$ cat src/rtl/bill_acceptor.sv
// Bill-slot front end: debounces the sensor, validates the denomination and
// emits one ten/twenty pulse per accepted bill while keeping a saturating total.
module bill_acceptor #(
    parameter int DEBOUNCE      = 4,
    parameter int REJECT_CYCLES = 8,
    parameter int CNT_W         = 16
) (
    input  logic             clk,
    input  logic             clear,
    input  logic             bill_in,
    input  logic [1:0]       bill_code,
    input  logic             dispense,
    input  logic             return_sig,
    output logic             ten,
    output logic             twenty,
    output logic             accept,
    output logic             reject,
    output logic [CNT_W-1:0] total
);

    // state    | meaning
    // IDLE     | slot empty, waiting for bill_in
    // SETTLE   | debouncing; cnt edges seen with a stable code
    // DECIDE   | one cycle; busy flags and code checked on exit
    // ACCEPT   | one cycle; accept plus ten/twenty pulse, total bumped on exit
    // REJECT   | eject solenoid held for REJECT_CYCLES cycles
    // DRAIN    | wait for the slot to empty so a bill is counted once
    typedef enum logic [2:0] {
        S_IDLE, S_SETTLE, S_DECIDE, S_ACCEPT, S_REJECT, S_DRAIN
    } state_t;

    localparam int DB_W = (DEBOUNCE < 2) ? 1 : $clog2(DEBOUNCE + 1);
    localparam int RJ_W = (REJECT_CYCLES < 2) ? 1 : $clog2(REJECT_CYCLES);
    localparam logic [DB_W-1:0] DB_LAST = DB_W'(DEBOUNCE);
    localparam logic [RJ_W-1:0] RJ_LAST = RJ_W'(REJECT_CYCLES - 1);

    state_t           r_state, w_state_nxt;
    logic [DB_W-1:0]  r_cnt, w_cnt_nxt, w_cnt_inc;
    logic [1:0]       r_code, w_code_nxt;
    logic [RJ_W-1:0]  r_rej_cnt, w_rej_nxt;
    logic [CNT_W-1:0] r_total, w_total_nxt;
    logic [CNT_W:0]   w_sum;
    logic             w_code_bad;

    assign w_cnt_inc  = r_cnt + DB_W'(1);
    assign w_code_bad = (r_code != 2'b01) && (r_code != 2'b10);
    // One extra bit catches the carry so the total can clamp at all-ones.
    assign w_sum      = {1'b0, r_total} +
                        ((r_code == 2'b10) ? (CNT_W+1)'(2) : (CNT_W+1)'(1));

    always_ff @(posedge clk or posedge clear) begin
        if (clear) begin
            r_state   <= S_IDLE;
            r_cnt     <= '0;
            r_code    <= 2'b00;
            r_rej_cnt <= '0;
            r_total   <= '0;
        end else begin
            r_state   <= w_state_nxt;
            r_cnt     <= w_cnt_nxt;
            r_code    <= w_code_nxt;
            r_rej_cnt <= w_rej_nxt;
            r_total   <= w_total_nxt;
        end
    end

    always_comb begin
        w_state_nxt = r_state;
        w_cnt_nxt   = r_cnt;
        w_code_nxt  = r_code;
        w_rej_nxt   = r_rej_cnt;
        w_total_nxt = r_total;
        case (r_state)
            S_IDLE: begin
                if (bill_in) begin
                    w_code_nxt  = bill_code;
                    w_cnt_nxt   = DB_W'(1);
                    w_state_nxt = (DEBOUNCE == 1) ? S_DECIDE : S_SETTLE;
                end
            end
            S_SETTLE: begin
                if (!bill_in) begin
                    w_cnt_nxt   = '0;
                    w_state_nxt = S_IDLE;
                end else if (bill_code != r_code) begin
                    w_code_nxt = bill_code;
                    w_cnt_nxt  = DB_W'(1);
                end else begin
                    w_cnt_nxt = w_cnt_inc;
                    if (w_cnt_inc == DB_LAST)
                        w_state_nxt = S_DECIDE;
                end
            end
            S_DECIDE: begin
                w_cnt_nxt = '0;
                w_rej_nxt = '0;
                if (dispense || return_sig || w_code_bad)
                    w_state_nxt = S_REJECT;
                else
                    w_state_nxt = S_ACCEPT;
            end
            S_ACCEPT: begin
                w_total_nxt = w_sum[CNT_W] ? {CNT_W{1'b1}} : w_sum[CNT_W-1:0];
                w_state_nxt = S_DRAIN;
            end
            S_REJECT: begin
                if (r_rej_cnt == RJ_LAST)
                    w_state_nxt = S_DRAIN;
                else
                    w_rej_nxt = r_rej_cnt + RJ_W'(1);
            end
            S_DRAIN: begin
                if (!bill_in)
                    w_state_nxt = S_IDLE;
            end
            default: w_state_nxt = S_IDLE;
        endcase
    end

    assign accept = (r_state == S_ACCEPT);
    assign ten    = (r_state == S_ACCEPT) && (r_code == 2'b01);
    assign twenty = (r_state == S_ACCEPT) && (r_code == 2'b10);
    assign reject = (r_state == S_REJECT);
    assign total  = r_total;

endmodule

$ cat config.mk
export PLATFORM = ihp-sg13g2
export DESIGN_NAME = bill_acceptor
export DESIGN_NICKNAME = d
export VERILOG_FILES = /design/src/rtl/bill_acceptor.sv
export SDC_FILE = /design/constraint.sdc
export NUM_CORES = 1
export LEC_CHECK = 0
export BUFFER_PORTS_ARGS = -buffer_cell sg13g2_buf_4
export CORE_MARGIN = 35
export CORE_UTILIZATION = 50
export CTS_CLUSTER_SIZE = 7
export DETAILED_ROUTE_END_ITERATION = 6
export MAX_ROUTING_LAYER = Metal4
export PLACE_DENSITY_LB_ADDON = 0.08
export SETUP_SLACK_MARGIN = 0.3
export SYNTH_ARGS = -nofsm -noshare
export SYNTH_HDL_FRONTEND = slang
export SYNTH_SLANG_ARGS = --single-unit
$ cat constraint.sdc
create_clock -name clk -period 1.2 [get_ports clk]
set_input_delay 0.24 -clock clk [delete_from_list [all_inputs] [get_ports clk]]
set_output_delay 0.24 -clock clk [all_outputs]
set_load 0.02 [all_outputs]
# After elaboration in Yosys (flattened, before gate mapping)
# Index checks and enable logic that the tools add are counted.
[word_totals] reg_bits=27 output_inout_bits=20 in_bits=7
[op_classes] add_sub_neg=3 mux=19 eq_ne=20 reduce_logical=13
[op_table] cell="two-way mux 3 bit" n=10
[op_table] cell="case mux 3 bit (6 select lines)" n=1
[op_table] cell="adder 16 x 2 -> 17 bit" n=1
[op_table] cell="two-way mux 16 bit" n=1
[op_table] cell="equality test 3 bit, second input constant" n=4
[op_table] cell="!= test 2 bit, second input constant" n=6
[op_table] cell="case mux 3 bit (3 select lines)" n=1
[op_table] cell="two-way mux 2 bit" n=4
[op_table] cell="adder 3 x 1 -> 3 bit, second input constant" n=2
[op_table] cell="equality test 3 x 2 -> 1 bit, second input constant" n=2
[op_table] cell="!= test 3 bit, second input constant" n=2
[op_table] cell="case mux 3 bit (2 select lines)" n=1
[op_table] cell="AND reduction 5 bit" n=1
[op_table] cell="!= test 2 x 1 -> 1 bit, second input constant" n=2
[op_table] cell="case mux 2 bit (2 select lines)" n=1
[op_table] cell="AND reduction 2 bit" n=2
[op_table] cell="AND reduction 4 bit" n=1
[op_table] cell="nonzero test 2 bit" n=2
[op_table] cell="equality test 3 x 1 -> 1 bit, second input constant" n=1
[op_table] cell="logical AND 1 bit" n=3
[op_table] cell="zero test 3 bit" n=1
[op_table] cell="nonzero test 3 bit" n=1
[op_table] cell="equality test 2 x 1 -> 1 bit, second input constant" n=1
[op_table] cell="equality test 2 bit, second input constant" n=1
[op_table] cell="other kinds (2)" n=3

# Depth between registers and ports, before layout
# Gate-level depths: netlist (run 1).
[depth] depth_word=6 depth_mapped=6 ltp_nobuf=5

# Worst setup path before layout (run 1)
# No wires, ideal clock.
[synth_timing] path_kind="flip-flop to flip-flop" from="register r_state[0]" to="register r_total[12] (netlist: total[12])" arrival_ns=1.090 synth_period_minus_slack_ns=1.212 stages_incl_launch_ff=6 required_ns=1.078 setup_slack_ns=-0.012 cell_sequence="dfrbpq_1 > nand3b_1 > a21oi_2 > nand4_1 > nor4_2 > mux2_1"
[synth_via] elab_chain_len=1
[synth_rtl] element="start, declared" line="37" source="state_t r_state, w_state_nxt;"
[synth_rtl] element="start signal, assigned" line="59" source="r_state <= w_state_nxt;"
[synth_rtl] element="equality test 3 x 2 -> 1 bit" line="73" source="case (r_state)"
[synth_rtl] element="end signal, assigned" line="63" source="r_total <= w_total_nxt;"
[synth_rtl] element="end, declared" line="41" source="logic [CNT_W-1:0] r_total, w_total_nxt;"
# No other way between the ends.
# A chain may end at the register's enable or synchronous reset.

# Worst setup path in the final report (run 1)
[layout_timing] from="register r_code[1]" to="register r_total[12] (netlist: total[12])"
[layout_via] elab_chain_len=4
[layout_rtl] element="start, declared" line="39" source="logic [1:0] r_code, w_code_nxt;"
[layout_rtl] element="start signal, assigned" line="61" source="r_code <= w_code_nxt;"
[layout_rtl] element="equality test 2 bit" line="49" source="((r_code == 2'b10) ? (CNT_W+1)'(2) : (CNT_W+1)'(1));"
[layout_rtl] element="two-way mux 2 bit" line="49"
[layout_rtl] element="adder 16 x 2 -> 17 bit" line="48" source="assign w_sum = {1'b0, r_total} +"
[layout_rtl] element="two-way mux 16 bit" line="103" source="w_total_nxt = w_sum[CNT_W] ? {CNT_W{1'b1}} : w_sum[CNT_W-1:0];"
# No other way between the ends.

==> run summary, run 1 <==
STATUS
------------------------------------------------------------------------------------------------------
Status .................................................................................. finished, final reports clean

CELLS AND AREA
------------------------------------------------------------------------------------------------------
Fraction of final layout cells with drive strength greater than 1 .......................        34.6%
Layout overhead on the synthesized area .................................................        37.8%
Total number of nets in the final design ................................................          246
Final design instance area without fill .................................................   3650 sq um
Ant diodes ..............................................................................            0
Final-layout fill cell count ............................................................          207

SYNTHESIS
------------------------------------------------------------------------------------------------------
Leading cell types by count after synthesis ............................................. 27 x dfrbpq_1, 16 x nand2_1, 14 x o21ai_1
Most instantiated flip-flop cell in the synthesis netlist ...............................     dfrbpq_1
Most frequent cell after synthesis ......................................................     dfrbpq_1
Mapped Area .............................................................................   2650 sq um
Proportion of netlist area held by the largest area contributor .........................        50.0%
Biggest area contributors in the synthesized netlist .................................... dfrbpq_1 50%, xor2_1 4.9%, o21ai_1 4.8%
Fraction of the yosys area taken by sequential cells ....................................        50.0%
Number of warning messages in the yosys log .............................................            1
FF+latch count, synth ...................................................................           27
Cell count after synthesis ..............................................................          163
Cell type with the highest aggregate area in the netlist ................................     dfrbpq_1
Avg Synthesized Cell Area ...............................................................   16.2 sq um
Post-synth cell types ...................................................................           29
Synthesized net count ...................................................................          170

DIE
------------------------------------------------------------------------------------------------------
Area inside the core boundary ...........................................................   4930 sq um
Tapcells inserted .......................................................................            0
Initial standard-cell utilization of the core ...........................................        53.7%
Die Footprint ...........................................................................  20400 sq um
Horizontal extent of the die ............................................................       143 um
Number of primary I/O pins ..............................................................           27
Height of the die .......................................................................       143 um
Total number of placement rows ..........................................................           18

STA
------------------------------------------------------------------------------------------------------
Number of failing hold endpoints at the final stage .....................................            0
Count of pins over their slew limit .....................................................            0
Shortest period the worst path allows ...................................................      1.11 ns
Peak clock frequency supported by timing ................................................      900 MHz
Worst-Margin Slew .......................................................................     0.234 ns
Worst setup skew after layout ...........................................................   0.00800 ns
Slew HR .................................................................................        90.6%
Final period util .......................................................................        92.6%
Unrepaired setup endpoints after global routing .........................................          yes
Setup Viol. Count Final .................................................................            0
Final-layout worst hold slack ...........................................................     0.211 ns
Aggregate negative setup slack ..........................................................         0 ns
Pins over their fanout limit ............................................................            0

ROUTING
------------------------------------------------------------------------------------------------------
Detail Route Antenna Nets ...............................................................            0
Per-cell via count in the routed design .................................................         5.85
Remaining design rule violation count ...................................................            0
Starting DRC count in detailed routing ..................................................           93
Number of search-and-repair iterations in the first detailed-routing pass ...............            4
Average routed wire per standard cell ...................................................      24.1 um
Via count of the routed design ..........................................................         1403
Total Routed Length .....................................................................      5790 um

PLACE
------------------------------------------------------------------------------------------------------
Routability congestion estimate from global placement ...................................        0.641
Half-perimeter wire length after detailed placement .....................................      4310 um
Placement Cell Area .....................................................................   3190 sq um
Number of buffer cells added on primary ports ...........................................           26

CLOCK NETWORK
------------------------------------------------------------------------------------------------------
Library cell used as clock root buffer ..................................................        buf_4
Clock transition at the register clock pins on the worst setup and hold paths after CTS .      0.05 ns
Clock latency reported for the late side of the worst-skew pair .........................      0.20 ns
CTS H-Tree Depth ........................................................................            2
Maximum number of buffers from clock root to sink .......................................            2
Cts bufs inserted .......................................................................            5
CTS Sinks ...............................................................................           27
CTS tree ................................................................................         done
Cts-stage hold buffer count .............................................................            0

GLOBAL ROUTE
------------------------------------------------------------------------------------------------------
Via count of the first global-routing pass ..............................................         1364
Global-route wire length before repair ..................................................      8860 um
Number of antenna violations at the first check in global routing .......................            0
Pin count of the biggest net entering global routing ....................................            9
Total track usage .......................................................................        5.29%
Remaining Overflow, GRT .................................................................            0

WORST HOLD PATH
------------------------------------------------------------------------------------------------------
Worst Hold Endpoint .....................................................................    r_code[0]
Class of the tightest hold or removal check .............................................       in2reg
Source of the worst hold timing path .................................................... bill_code[0]
Cell depth of the worst hold path .......................................................            3

JOB
------------------------------------------------------------------------------------------------------
Max_cap viols ...........................................................................            0

PWR
------------------------------------------------------------------------------------------------------
Peak supply drop ........................................................................      12.3 mV
Post-layout total power .................................................................      1.88 mW
Leakage power of the design .............................................................       113 nW
Ratio of total power to cell area .......................................................  514 nW/um^2

CRITICAL PATH
------------------------------------------------------------------------------------------------------
Worst setup SP type .....................................................................     register
Flop2flop setup slack ...................................................................      0.09 ns
RR Endpoint .............................................................................    total[12]
Arrival time at the worst endpoint ......................................................      1.19 ns
Worst Path Required .....................................................................      1.27 ns
Logic depth of the worst register-to-register path ......................................            6
Worst reg2reg path startpoint ...........................................................    r_code[1]
Critical path class .....................................................................      reg2reg
Maximum fanout count along the critical path ............................................            5
Crit. End Element .......................................................................     register

[routing by layer]
metal,routed length [um],vias to the layer above,track usage (%)
Metal1,-,741,-
Metal2,3410,623,10.5
Metal3,2150,39,5.29
Metal4,232,0,0.0668
Metal5,0,-,-
[cells by family after synthesis]
logic type      share of synthesized area (%)
compound gates                           10.8
xor+xnor                                 6.58
buf+inv                                  4.18
flops                                    50.0
mux                                      2.74
simple gates                             25.8
[layout make-up]
cell class	instances	area (sq um)	share of cell area, %
clock buffers	7	87.1	2.39
flip-flops and latches	27	1340	36.8
inverters	12	72.6	1.99
clock inverters	1	5.44	0.149
repair buffers	74	838	23.0
multi-input cells	119	1300	35.7
[report_power, final]
| group | internal [mW] | total (mW) | switching, mW |
|---|---|---|---|
| clock network | 0.175 | 0.368 | 0.193 |
| logic | 0.104 | 0.214 | 0.110 |
| registers | 1.27 | 1.29 | 0.0278 |
| total | 1.54 | 1.88 | 0.331 |
[state kept, by name, summed over array words and instances (netlist names)]
register and flops:
r_cnt 3, r_code 2, r_rej_cnt 3, r_state 3, total 16
[critical path, cell delays in order, from the launching register on]
cell	delay, ns
dfrbpq_2	0.21
nand2b_1	0.12
a21oi_2	0.14
nand4_1	0.11
buf_2	0.11
nor4_2	0.12
mux2_1	0.19
[how the worst max path moves through the flow]
stage	from	endpoint	slack (ns)
2_1_floorplan	r_state[0]	total[12]	0.04
3_3_place_gp	bill_in	r_state[1]	0.07
3_5_place_dp	bill_in	r_state[1]	0.06
4_1_cts	r_state[2]	total[12]	0.10
5_1_grt	r_state[2]	total[11]	0.04
6_report	r_code[1]	total[12]	0.09
[layout by cell type, fill, tap and decap left out, drive strengths merged]
cell	synthesis	final
nand2b	8	8
nand2	16	16
nor2	9	9
and2	5	5
xnor2	3	3
nor2b	5	5
a221oi	2	2
dfrbpq	27	27
o21ai	14	14
a22oi	1	1
nand3	7	7
a21oi	11	11
nand4	10	10
a21o	1	1
or3	1	1
or4	2	2
or2	3	3
buf	5	81
nor3	4	4
and4	1	1
xor2	9	9
inv	12	13
nand3b	1	1
nor4	2	2
mux2	4	4
[stage by stage]
step                instances  util (%)  setup WS, ns
finish                    240      74.0        0.0883
global route              240      74.0        0.0381
CTS                       231      70.9         0.105
detailed placement        208      64.8        0.0580
global placement          208      64.8        0.0721
floorplan                 163         -        0.0402
[repair_timing]
item,in CTS,in global routing
endpoints found under the hold margin,0,0
pin swaps,8,15
setup buffers,15,9
endpoints found under the setup margin,25,29
resized for setup,26,18
No activity file was read; power rests on OpenSTA's default activity.
==> run 2: changes to the inputs <==
- ABC_AREA: default -> 1
- CORE_ASPECT_RATIO: default -> 1.2
==> run 2 against run 1 <==
  * The run now ends with negative setup slack unresolved
  * Area after synthesis decreased by 1.6%
  * Synthesized cell count up 9.2%
  * Non-clock buffer count grew 18
  * Clock power up 2%
  * First-iteration DRC count down 2.2%
  * Hold slack better by 0.021 ns
  * Clock-buffer cell count stayed put
  * Sequential power grew 25%
  * Cell count is 15% higher
  * Combinational power rose to 6.3 times the previous value
  * Critical path type unchanged
==> run summary, run 2 <==
STATUS
------------------------------------------------------------------------------------------------------
Status .................................................................................. finished with violations
Failing checks .......................................................................... negative setup slack

CELLS AND AREA
------------------------------------------------------------------------------------------------------
Most frequent cells in the layout ....................................................... 47 x buf_1, 28 x buf_4, 23 x inv_1
Final-layout fill cell count ............................................................          193
Ant diodes ..............................................................................            0
Leading cell type in the layout, fill and taps excluded .................................        buf_1
Total number of nets in the final design ................................................          283
Number of flip-flops under the largest register name ....................................           16
Layout overhead on the synthesized area .................................................        49.5%
Fraction of final layout cells with drive strength greater than 1 .......................        43.3%
Filler-free cell count of the finished design ...........................................          277

STA
------------------------------------------------------------------------------------------------------
Setup Viol. Count Final .................................................................            1
Worst-Margin Slew .......................................................................     0.222 ns
Peak clock frequency supported by timing ................................................      832 MHz
Count of pins over their slew limit .....................................................            0
Slew HR .................................................................................        91.1%
Shortest period the worst path allows ...................................................      1.20 ns
Final period util .......................................................................         100%
Final-layout worst hold slack ...........................................................     0.232 ns
Unrepaired setup endpoints after global routing .........................................          yes
Pins over their fanout limit ............................................................            0
Worst setup skew after layout ...........................................................   0.00864 ns
Number of failing hold endpoints at the final stage .....................................            0
Aggregate negative setup slack ..........................................................  -0.00158 ns
Minimum setup slack in the final design .................................................  -0.00158 ns

CLOCK NETWORK
------------------------------------------------------------------------------------------------------
Cts-stage hold buffer count .............................................................            0
Maximum number of buffers from clock root to sink .......................................            2
Clock latency reported for the late side of the worst-skew pair .........................      0.20 ns
CTS Sinks ...............................................................................           27
Library cell used as clock root buffer ..................................................        buf_4
CTS tree ................................................................................         done
Clock transition at the register clock pins on the worst setup and hold paths after CTS .      0.05 ns
Cts bufs inserted .......................................................................            5
CTS H-Tree Depth ........................................................................            2

SYNTHESIS
------------------------------------------------------------------------------------------------------
Post-synth cell types ...................................................................           21
Leading cell types by count after synthesis ............................................. 30 x inv_1, 29 x nand2_1, 27 x dfrbpq_1
Proportion of netlist area held by the largest area contributor .........................        50.8%
Dominant combinational cell family by area after synthesis .............................. simple AND/OR/NAND/NOR gates
Avg Synthesized Cell Area ...............................................................   14.6 sq um
Cell count after synthesis ..............................................................          178
Multiplexer fraction of the synthesized cell area .......................................       0.697%
Most frequent cell after synthesis ......................................................        inv_1
Cell type with the highest aggregate area in the netlist ................................     dfrbpq_1
FF+latch count, synth ...................................................................           27
Mapped Area .............................................................................   2600 sq um
Synthesized net count ...................................................................          185
Simple-Gate Fraction of Synth Area ......................................................        23.9%
Biggest area contributors in the synthesized netlist .................................... dfrbpq_1 51%, nand2_1 8.1%, inv_1 6.3%
Number of warning messages in the yosys log .............................................            1
Fraction of the yosys area taken by sequential cells ....................................        50.8%
Most instantiated flip-flop cell in the synthesis netlist ...............................     dfrbpq_1
Share of the synthesized area in compound gates (AO/OA/AOI/OAI) .........................        10.8%
Parity-gate share of the synthesized area counting xor and xnor cells ...................        6.13%

PWR
------------------------------------------------------------------------------------------------------
Post-layout total power .................................................................      3.34 mW
Peak supply drop ........................................................................      8.67 mV
Leakage power of the design .............................................................       105 nW
Ratio of total power to cell area .......................................................  859 nW/um^2

JOB
------------------------------------------------------------------------------------------------------
Max_cap viols ...........................................................................            0

CRITICAL PATH
------------------------------------------------------------------------------------------------------
Crit. End Element .......................................................................     register
CP most frequent cell ...................................................................       nor2_2
RR Endpoint .............................................................................   r_state[0]
Worst Path Required .....................................................................      1.27 ns
Ordered list of cells on the worst path ................................................. buf_2 > buf_8 > nor2_2 > inv_2 > nor2_2 > buf_1 > o21ai_1 > inv_1 > buf_1 > nor2_2 > nand2_1 > o21ai_1
Biggest cell delay along the critical path ..............................................      0.21 ns
Logic depth of the worst register-to-register path ......................................           12
Cell at the slowest stage of the critical path ..........................................     dfrbpq_2
Arrival time at the worst endpoint ......................................................      1.27 ns
Worst reg2reg path startpoint ...........................................................   r_state[1]
Worst setup path startpoint .............................................................   r_state[1]
Maximum fanout count along the critical path ............................................            5
Worst setup SP type .....................................................................     register
Flop2flop setup slack ...................................................................    -0.002 ns
Critical path class .....................................................................      reg2reg

WORST HOLD PATH
------------------------------------------------------------------------------------------------------
Class of the tightest hold or removal check .............................................       in2reg
Worst Hold Endpoint .....................................................................    r_code[0]
Cell depth of the worst hold path .......................................................            3
Source of the worst hold timing path .................................................... bill_code[0]

DIE
------------------------------------------------------------------------------------------------------
Height of the die .......................................................................       149 um
Initial standard-cell utilization of the core ...........................................        52.4%
Total number of placement rows ..........................................................           20
Tapcells inserted .......................................................................            0
Number of primary I/O pins ..............................................................           27
Die Footprint ...........................................................................  20300 sq um
Area inside the core boundary ...........................................................   4970 sq um
Horizontal extent of the die ............................................................       136 um

GLOBAL ROUTE
------------------------------------------------------------------------------------------------------
Total track usage .......................................................................        5.46%
Remaining Overflow, GRT .................................................................            0
Global-route wire length before repair ..................................................      8710 um
Pin count of the biggest net entering global routing ....................................            9
Number of antenna violations at the first check in global routing .......................            0
Via count of the first global-routing pass ..............................................         1354

ROUTING
------------------------------------------------------------------------------------------------------
Total Routed Length .....................................................................      6310 um
Average routed wire per standard cell ...................................................      22.8 um
Detail Route Antenna Nets ...............................................................            0
Starting DRC count in detailed routing ..................................................           91
Remaining design rule violation count ...................................................            0
Via count of the routed design ..........................................................         1510
Number of search-and-repair iterations in the first detailed-routing pass ...............            4
Per-cell via count in the routed design .................................................         5.45

PLACE
------------------------------------------------------------------------------------------------------
Number of buffer cells added on primary ports ...........................................           26
Routability congestion estimate from global placement ...................................        0.642
Half-perimeter wire length after detailed placement .....................................      4170 um
Placed cells ............................................................................          216

run 2: kinds of logic (layout without fill, tap and decap cells):
family,after synthesis,after routing
AO/OA/AOI/OAI,30,30
flip-flops,27,27
XOR/XNOR,11,11
AND/OR/NAND/NOR,76,76
multiplexers,1,1
buffers and inverters,33,132
run 2: worst max path at each step:
stage,endpoint,cells past startpoint
after floorplan,total[9],9
after detailed placement,total[5],10
final,r_state[0],12
after global routing,total[13],12
after global placement,total[4],10
after CTS,total[2],9
run 2: worst max-delay path: cells and delay by family, from the launching register on:
kind	cells	cell delay, ns
DFF	1	0.21
buffers and inverters	6	0.41
and+or+nand+nor	4	0.35
AOI/OAI and AO/OA	2	0.11
run 2: metrics by stage:
step / setup slack [ns] / instance area [sq um] / util (%)
floorplan: 0.0872 / 2670 / -
global placement: 0.0805 / 3130 / 62.9
detailed placement: 0.0375 / 3130 / 62.9
CTS: 0.0795 / 3600 / 72.4
global route: -0.0676 / 3890 / 78.3
finish: -0.00158 / 3890 / 78.3
run 2: power breakdown:
group	internal [mW]	total [mW]	switching [mW]
Clock	0.176	0.374	0.199
Sequential	1.51	1.61	0.0990
Combinational	0.625	1.35	0.728
Total	2.32	3.34	1.03
run 2: final cells by class:
| class | instances | area, sq um | area share (%) |
|---|---|---|---|
| clock buffer | 7 | 87.1 | 2.24 |
| clock inverter | 1 | 5.44 | 0.140 |
| inverter | 32 | 218 | 5.59 |
| multi-input combinational | 118 | 1240 | 32.0 |
| sequential | 27 | 1340 | 34.5 |
| timing repair buffer | 92 | 994 | 25.5 |
run 2: what timing repair did:
action	4_1_cts	5_1_grt
setup buffers	31	22
gates cloned	0	0
gates resized for setup	31	36
pin swaps	17	16
endpoints found under the setup margin	28	32
run 2: routing by layer:
layer / wire length (um) / GRT usage [%] / vias up / part of all wire, %
Metal1: - / - / 777 / -
Metal5: 0 / - / - / 0
Metal2: 3740 / 11.1 / 671 / 59
Metal4: 310 / 0.0899 / 0 / 4.9
Metal3: 2260 / 5.22 / 62 / 36
==> run 3: changes to the inputs <==
- BUFFER_PORTS_ARGS: -buffer_cell sg13g2_buf_4 -> default
- CORE_MARGIN: 35 -> default
- CORE_UTILIZATION: 50 -> 55
- DONT_BUFFER_PORTS: default -> 1
==> run 3 against run 2 <==
  * Largest power group unchanged
  * The run still ends with negative setup slack unresolved
  * Clock skew decreased by 0.0032 ns
  * Critical path type unchanged
  * First-iteration DRC count rose by 9.9%
  * Via count down 4.1%
  * Non-clock buffer count shrank 17
  * Setup slack worse by 0.014 ns
  * Hold slack got worse by 0.069 ns
  * Fmax is 1.2% lower
  * Design area down 8.2%
  * Clock-buffer cell count is the same
  * Total power is 6.5% lower
  * Highest routed layer unchanged
==> run summary, run 3 (same netlist as run 2, synthesis figures left out) <==
STA
------------------------------------------------------------------------------------------------------
Pins over their fanout limit ............................................................            0
Final-layout worst hold slack ...........................................................     0.163 ns
Count of pins over their slew limit .....................................................            0
Worst setup skew after layout ...........................................................   0.00548 ns
Unrepaired setup endpoints after global routing .........................................          yes
Final period util .......................................................................         101%
Shortest period the worst path allows ...................................................      1.22 ns
Setup Viol. Count Final .................................................................            8
Number of failing hold endpoints at the final stage .....................................            0
Minimum setup slack in the final design .................................................   -0.0157 ns
Aggregate negative setup slack ..........................................................   -0.0614 ns
Slew HR .................................................................................        91.1%
Worst-Margin Slew .......................................................................     0.222 ns
Peak clock frequency supported by timing ................................................      823 MHz

JOB
------------------------------------------------------------------------------------------------------
Max_cap viols ...........................................................................            0

CRITICAL PATH
------------------------------------------------------------------------------------------------------
Worst Path Required .....................................................................      1.28 ns
Cell at the slowest stage of the critical path ..........................................     dfrbpq_2
Worst setup SP type .....................................................................     register
Biggest cell delay along the critical path ..............................................      0.20 ns
Buf+Inv Stages, Crit Path ...............................................................            1
Critical path class .....................................................................      reg2reg
CP most frequent cell ...................................................................       nor2_2
Worst path top cell family by delay ..................................................... simple AND/OR/NAND/NOR gates
Crit. End Element .......................................................................     register
Maximum fanout count along the critical path ............................................            4
Ordered list of cells on the worst path ................................................. nand2_2 > nor2_2 > nand2_2 > nor2_2 > nand4_1 > nor2_2 > nand3b_1 > buf_2 > nand2_1
Arrival time at the worst endpoint ......................................................      1.29 ns

CELLS AND AREA
------------------------------------------------------------------------------------------------------
Final-layout fill cell count ............................................................          179
Number of flip-flops under the largest register name ....................................           16
Total number of nets in the final design ................................................          266
Register cell area after layout .........................................................   1340 sq um
Most frequent cells in the layout ....................................................... 56 x buf_1, 25 x inv_1, 18 x nand2_2
Final core utilization ..................................................................        79.8%
Ant diodes ..............................................................................            0
Fraction of final layout cells with drive strength greater than 1 .......................        35.8%
Leading cell type in the layout, fill and taps excluded .................................        buf_1
Layout overhead on the synthesized area .................................................        37.3%
Area taken by multi-input logic gates ...................................................   1260 sq um

ROUTING
------------------------------------------------------------------------------------------------------
Total Routed Length .....................................................................      5680 um
Average routed wire per standard cell ...................................................      21.8 um
Number of search-and-repair iterations in the first detailed-routing pass ...............            4
Via count of the routed design ..........................................................         1448
Remaining design rule violation count ...................................................            0
Detail Route Antenna Nets ...............................................................            0
Per-cell via count in the routed design .................................................         5.57
Starting DRC count in detailed routing ..................................................          100

CLOCK NETWORK
------------------------------------------------------------------------------------------------------
Clock latency reported for the late side of the worst-skew pair .........................      0.20 ns
CTS tree ................................................................................         done
Library cell used as clock root buffer ..................................................        buf_4
CTS H-Tree Depth ........................................................................            2
CTS Sinks ...............................................................................           27
Cts bufs inserted .......................................................................            5
Maximum number of buffers from clock root to sink .......................................            2
Clock transition at the register clock pins on the worst setup and hold paths after CTS .      0.05 ns

PLACE
------------------------------------------------------------------------------------------------------
Routability congestion estimate from global placement ...................................        0.591
Number of buffer cells added on primary ports ...........................................            0
Half-perimeter wire length after detailed placement .....................................      3540 um
Worst-case setup slack after placement ..................................................   -0.0336 ns

DIE
------------------------------------------------------------------------------------------------------
Die Footprint ...........................................................................  10800 sq um
Initial standard-cell utilization of the core ...........................................        58.1%
Horizontal extent of the die ............................................................      97.8 um
Number of primary I/O pins ..............................................................           27
Area inside the core boundary ...........................................................   4480 sq um
Tapcells inserted .......................................................................            0
Height of the die .......................................................................       110 um
Total number of placement rows ..........................................................           19

PWR
------------------------------------------------------------------------------------------------------
Switching pwr ...........................................................................       928 uW
Leakage power of the design .............................................................      85.6 nW
Ratio of total power to cell area .......................................................  874 nW/um^2
Internal Dissipation ....................................................................      2.20 mW
Share of power burned in the clock network ..............................................        11.8%
Flop pwr share ..........................................................................        51.5%
Switching power share of the total ......................................................        29.7%
Post-layout total power .................................................................      3.12 mW
Peak supply drop ........................................................................      10.4 mV
Fraction of power consumed by combinational cells .......................................        36.7%

GLOBAL ROUTE
------------------------------------------------------------------------------------------------------
Remaining Overflow, GRT .................................................................            0
Global-route wire length before repair ..................................................      8100 um
Via count of the first global-routing pass ..............................................         1321
Total track usage .......................................................................        9.52%
Pin count of the biggest net entering global routing ....................................            9
Number of antenna violations at the first check in global routing .......................            0

STATUS
------------------------------------------------------------------------------------------------------
Status .................................................................................. finished with violations
Failing checks .......................................................................... negative setup slack

WORST HOLD PATH
------------------------------------------------------------------------------------------------------
Class of the tightest hold or removal check .............................................       in2reg

run 3: area by class of cell:
cell class,count,share of cell area (%)
inverters,32,5.58
clock inverters,1,0.152
clock buffers,7,2.44
flip-flops and latches,27,37.5
repair buffers,75,19.1
multi-input cells,118,35.2
run 3: power by group through the flow:
| stage | Combinational [mW] | Sequential (mW) | Clock, mW |
|---|---|---|---|
| after global routing | 1.26 | 1.62 | 0.413 |
| after global placement | 0.684 | 1.61 | 0 |
| after floorplan | 0.508 | 1.64 | 0 |
| final | 1.15 | 1.61 | 0.369 |
| after detailed placement | 0.710 | 1.61 | 0 |
| after CTS | 0.892 | 1.60 | 0.380 |
run 3: worst reg2reg max path, delay by kind of cell (launching register included):
family	cells	stage delay, ns
and+or+nand+nor	8	0.75
DFF	1	0.20
buffers and inverters	1	0.14
run 3: worst paths after layout:
kind | from | end | slack, ns | cells past startpoint
max | total[1] | total[0] | -0.02 | 9
min | bill_code[0] | r_code[0] | 0.16 | 2
max reg2reg | total[1] | total[0] | -0.02 | 9
min reg2reg | r_rej_cnt[1] | r_rej_cnt[1] | 0.29 | 2
max in group asynchronous | clear | total[5] | 0.70 | 2
min in group asynchronous | clear | r_rej_cnt[0] | 0.21 | 1
run 3: what timing repair did:
item,CTS,global route
gates resized for setup,32,34
setup endpoints to repair,30,31
hold buffers,0,0
gates cloned,0,0
pin swaps,14,19
setup buffers,27,25
run 3: metal layers:
layer / vias to the layer above / global-route usage (%) / wire (um)
Metal1: 745 / - / -
Metal2: 637 / 19.5 / 3200
Metal4: 0 / 0.135 / 420
Metal3: 66 / 9.03 / 2050
Metal5: - / - / 0
run 3: through the flow:
step                      cells  cell area, sq um
after floorplan             178              2670
after global placement      200              2820
after detailed placement    200              2820
after CTS                   235              3230
after global routing        260              3570
final                       260              3570
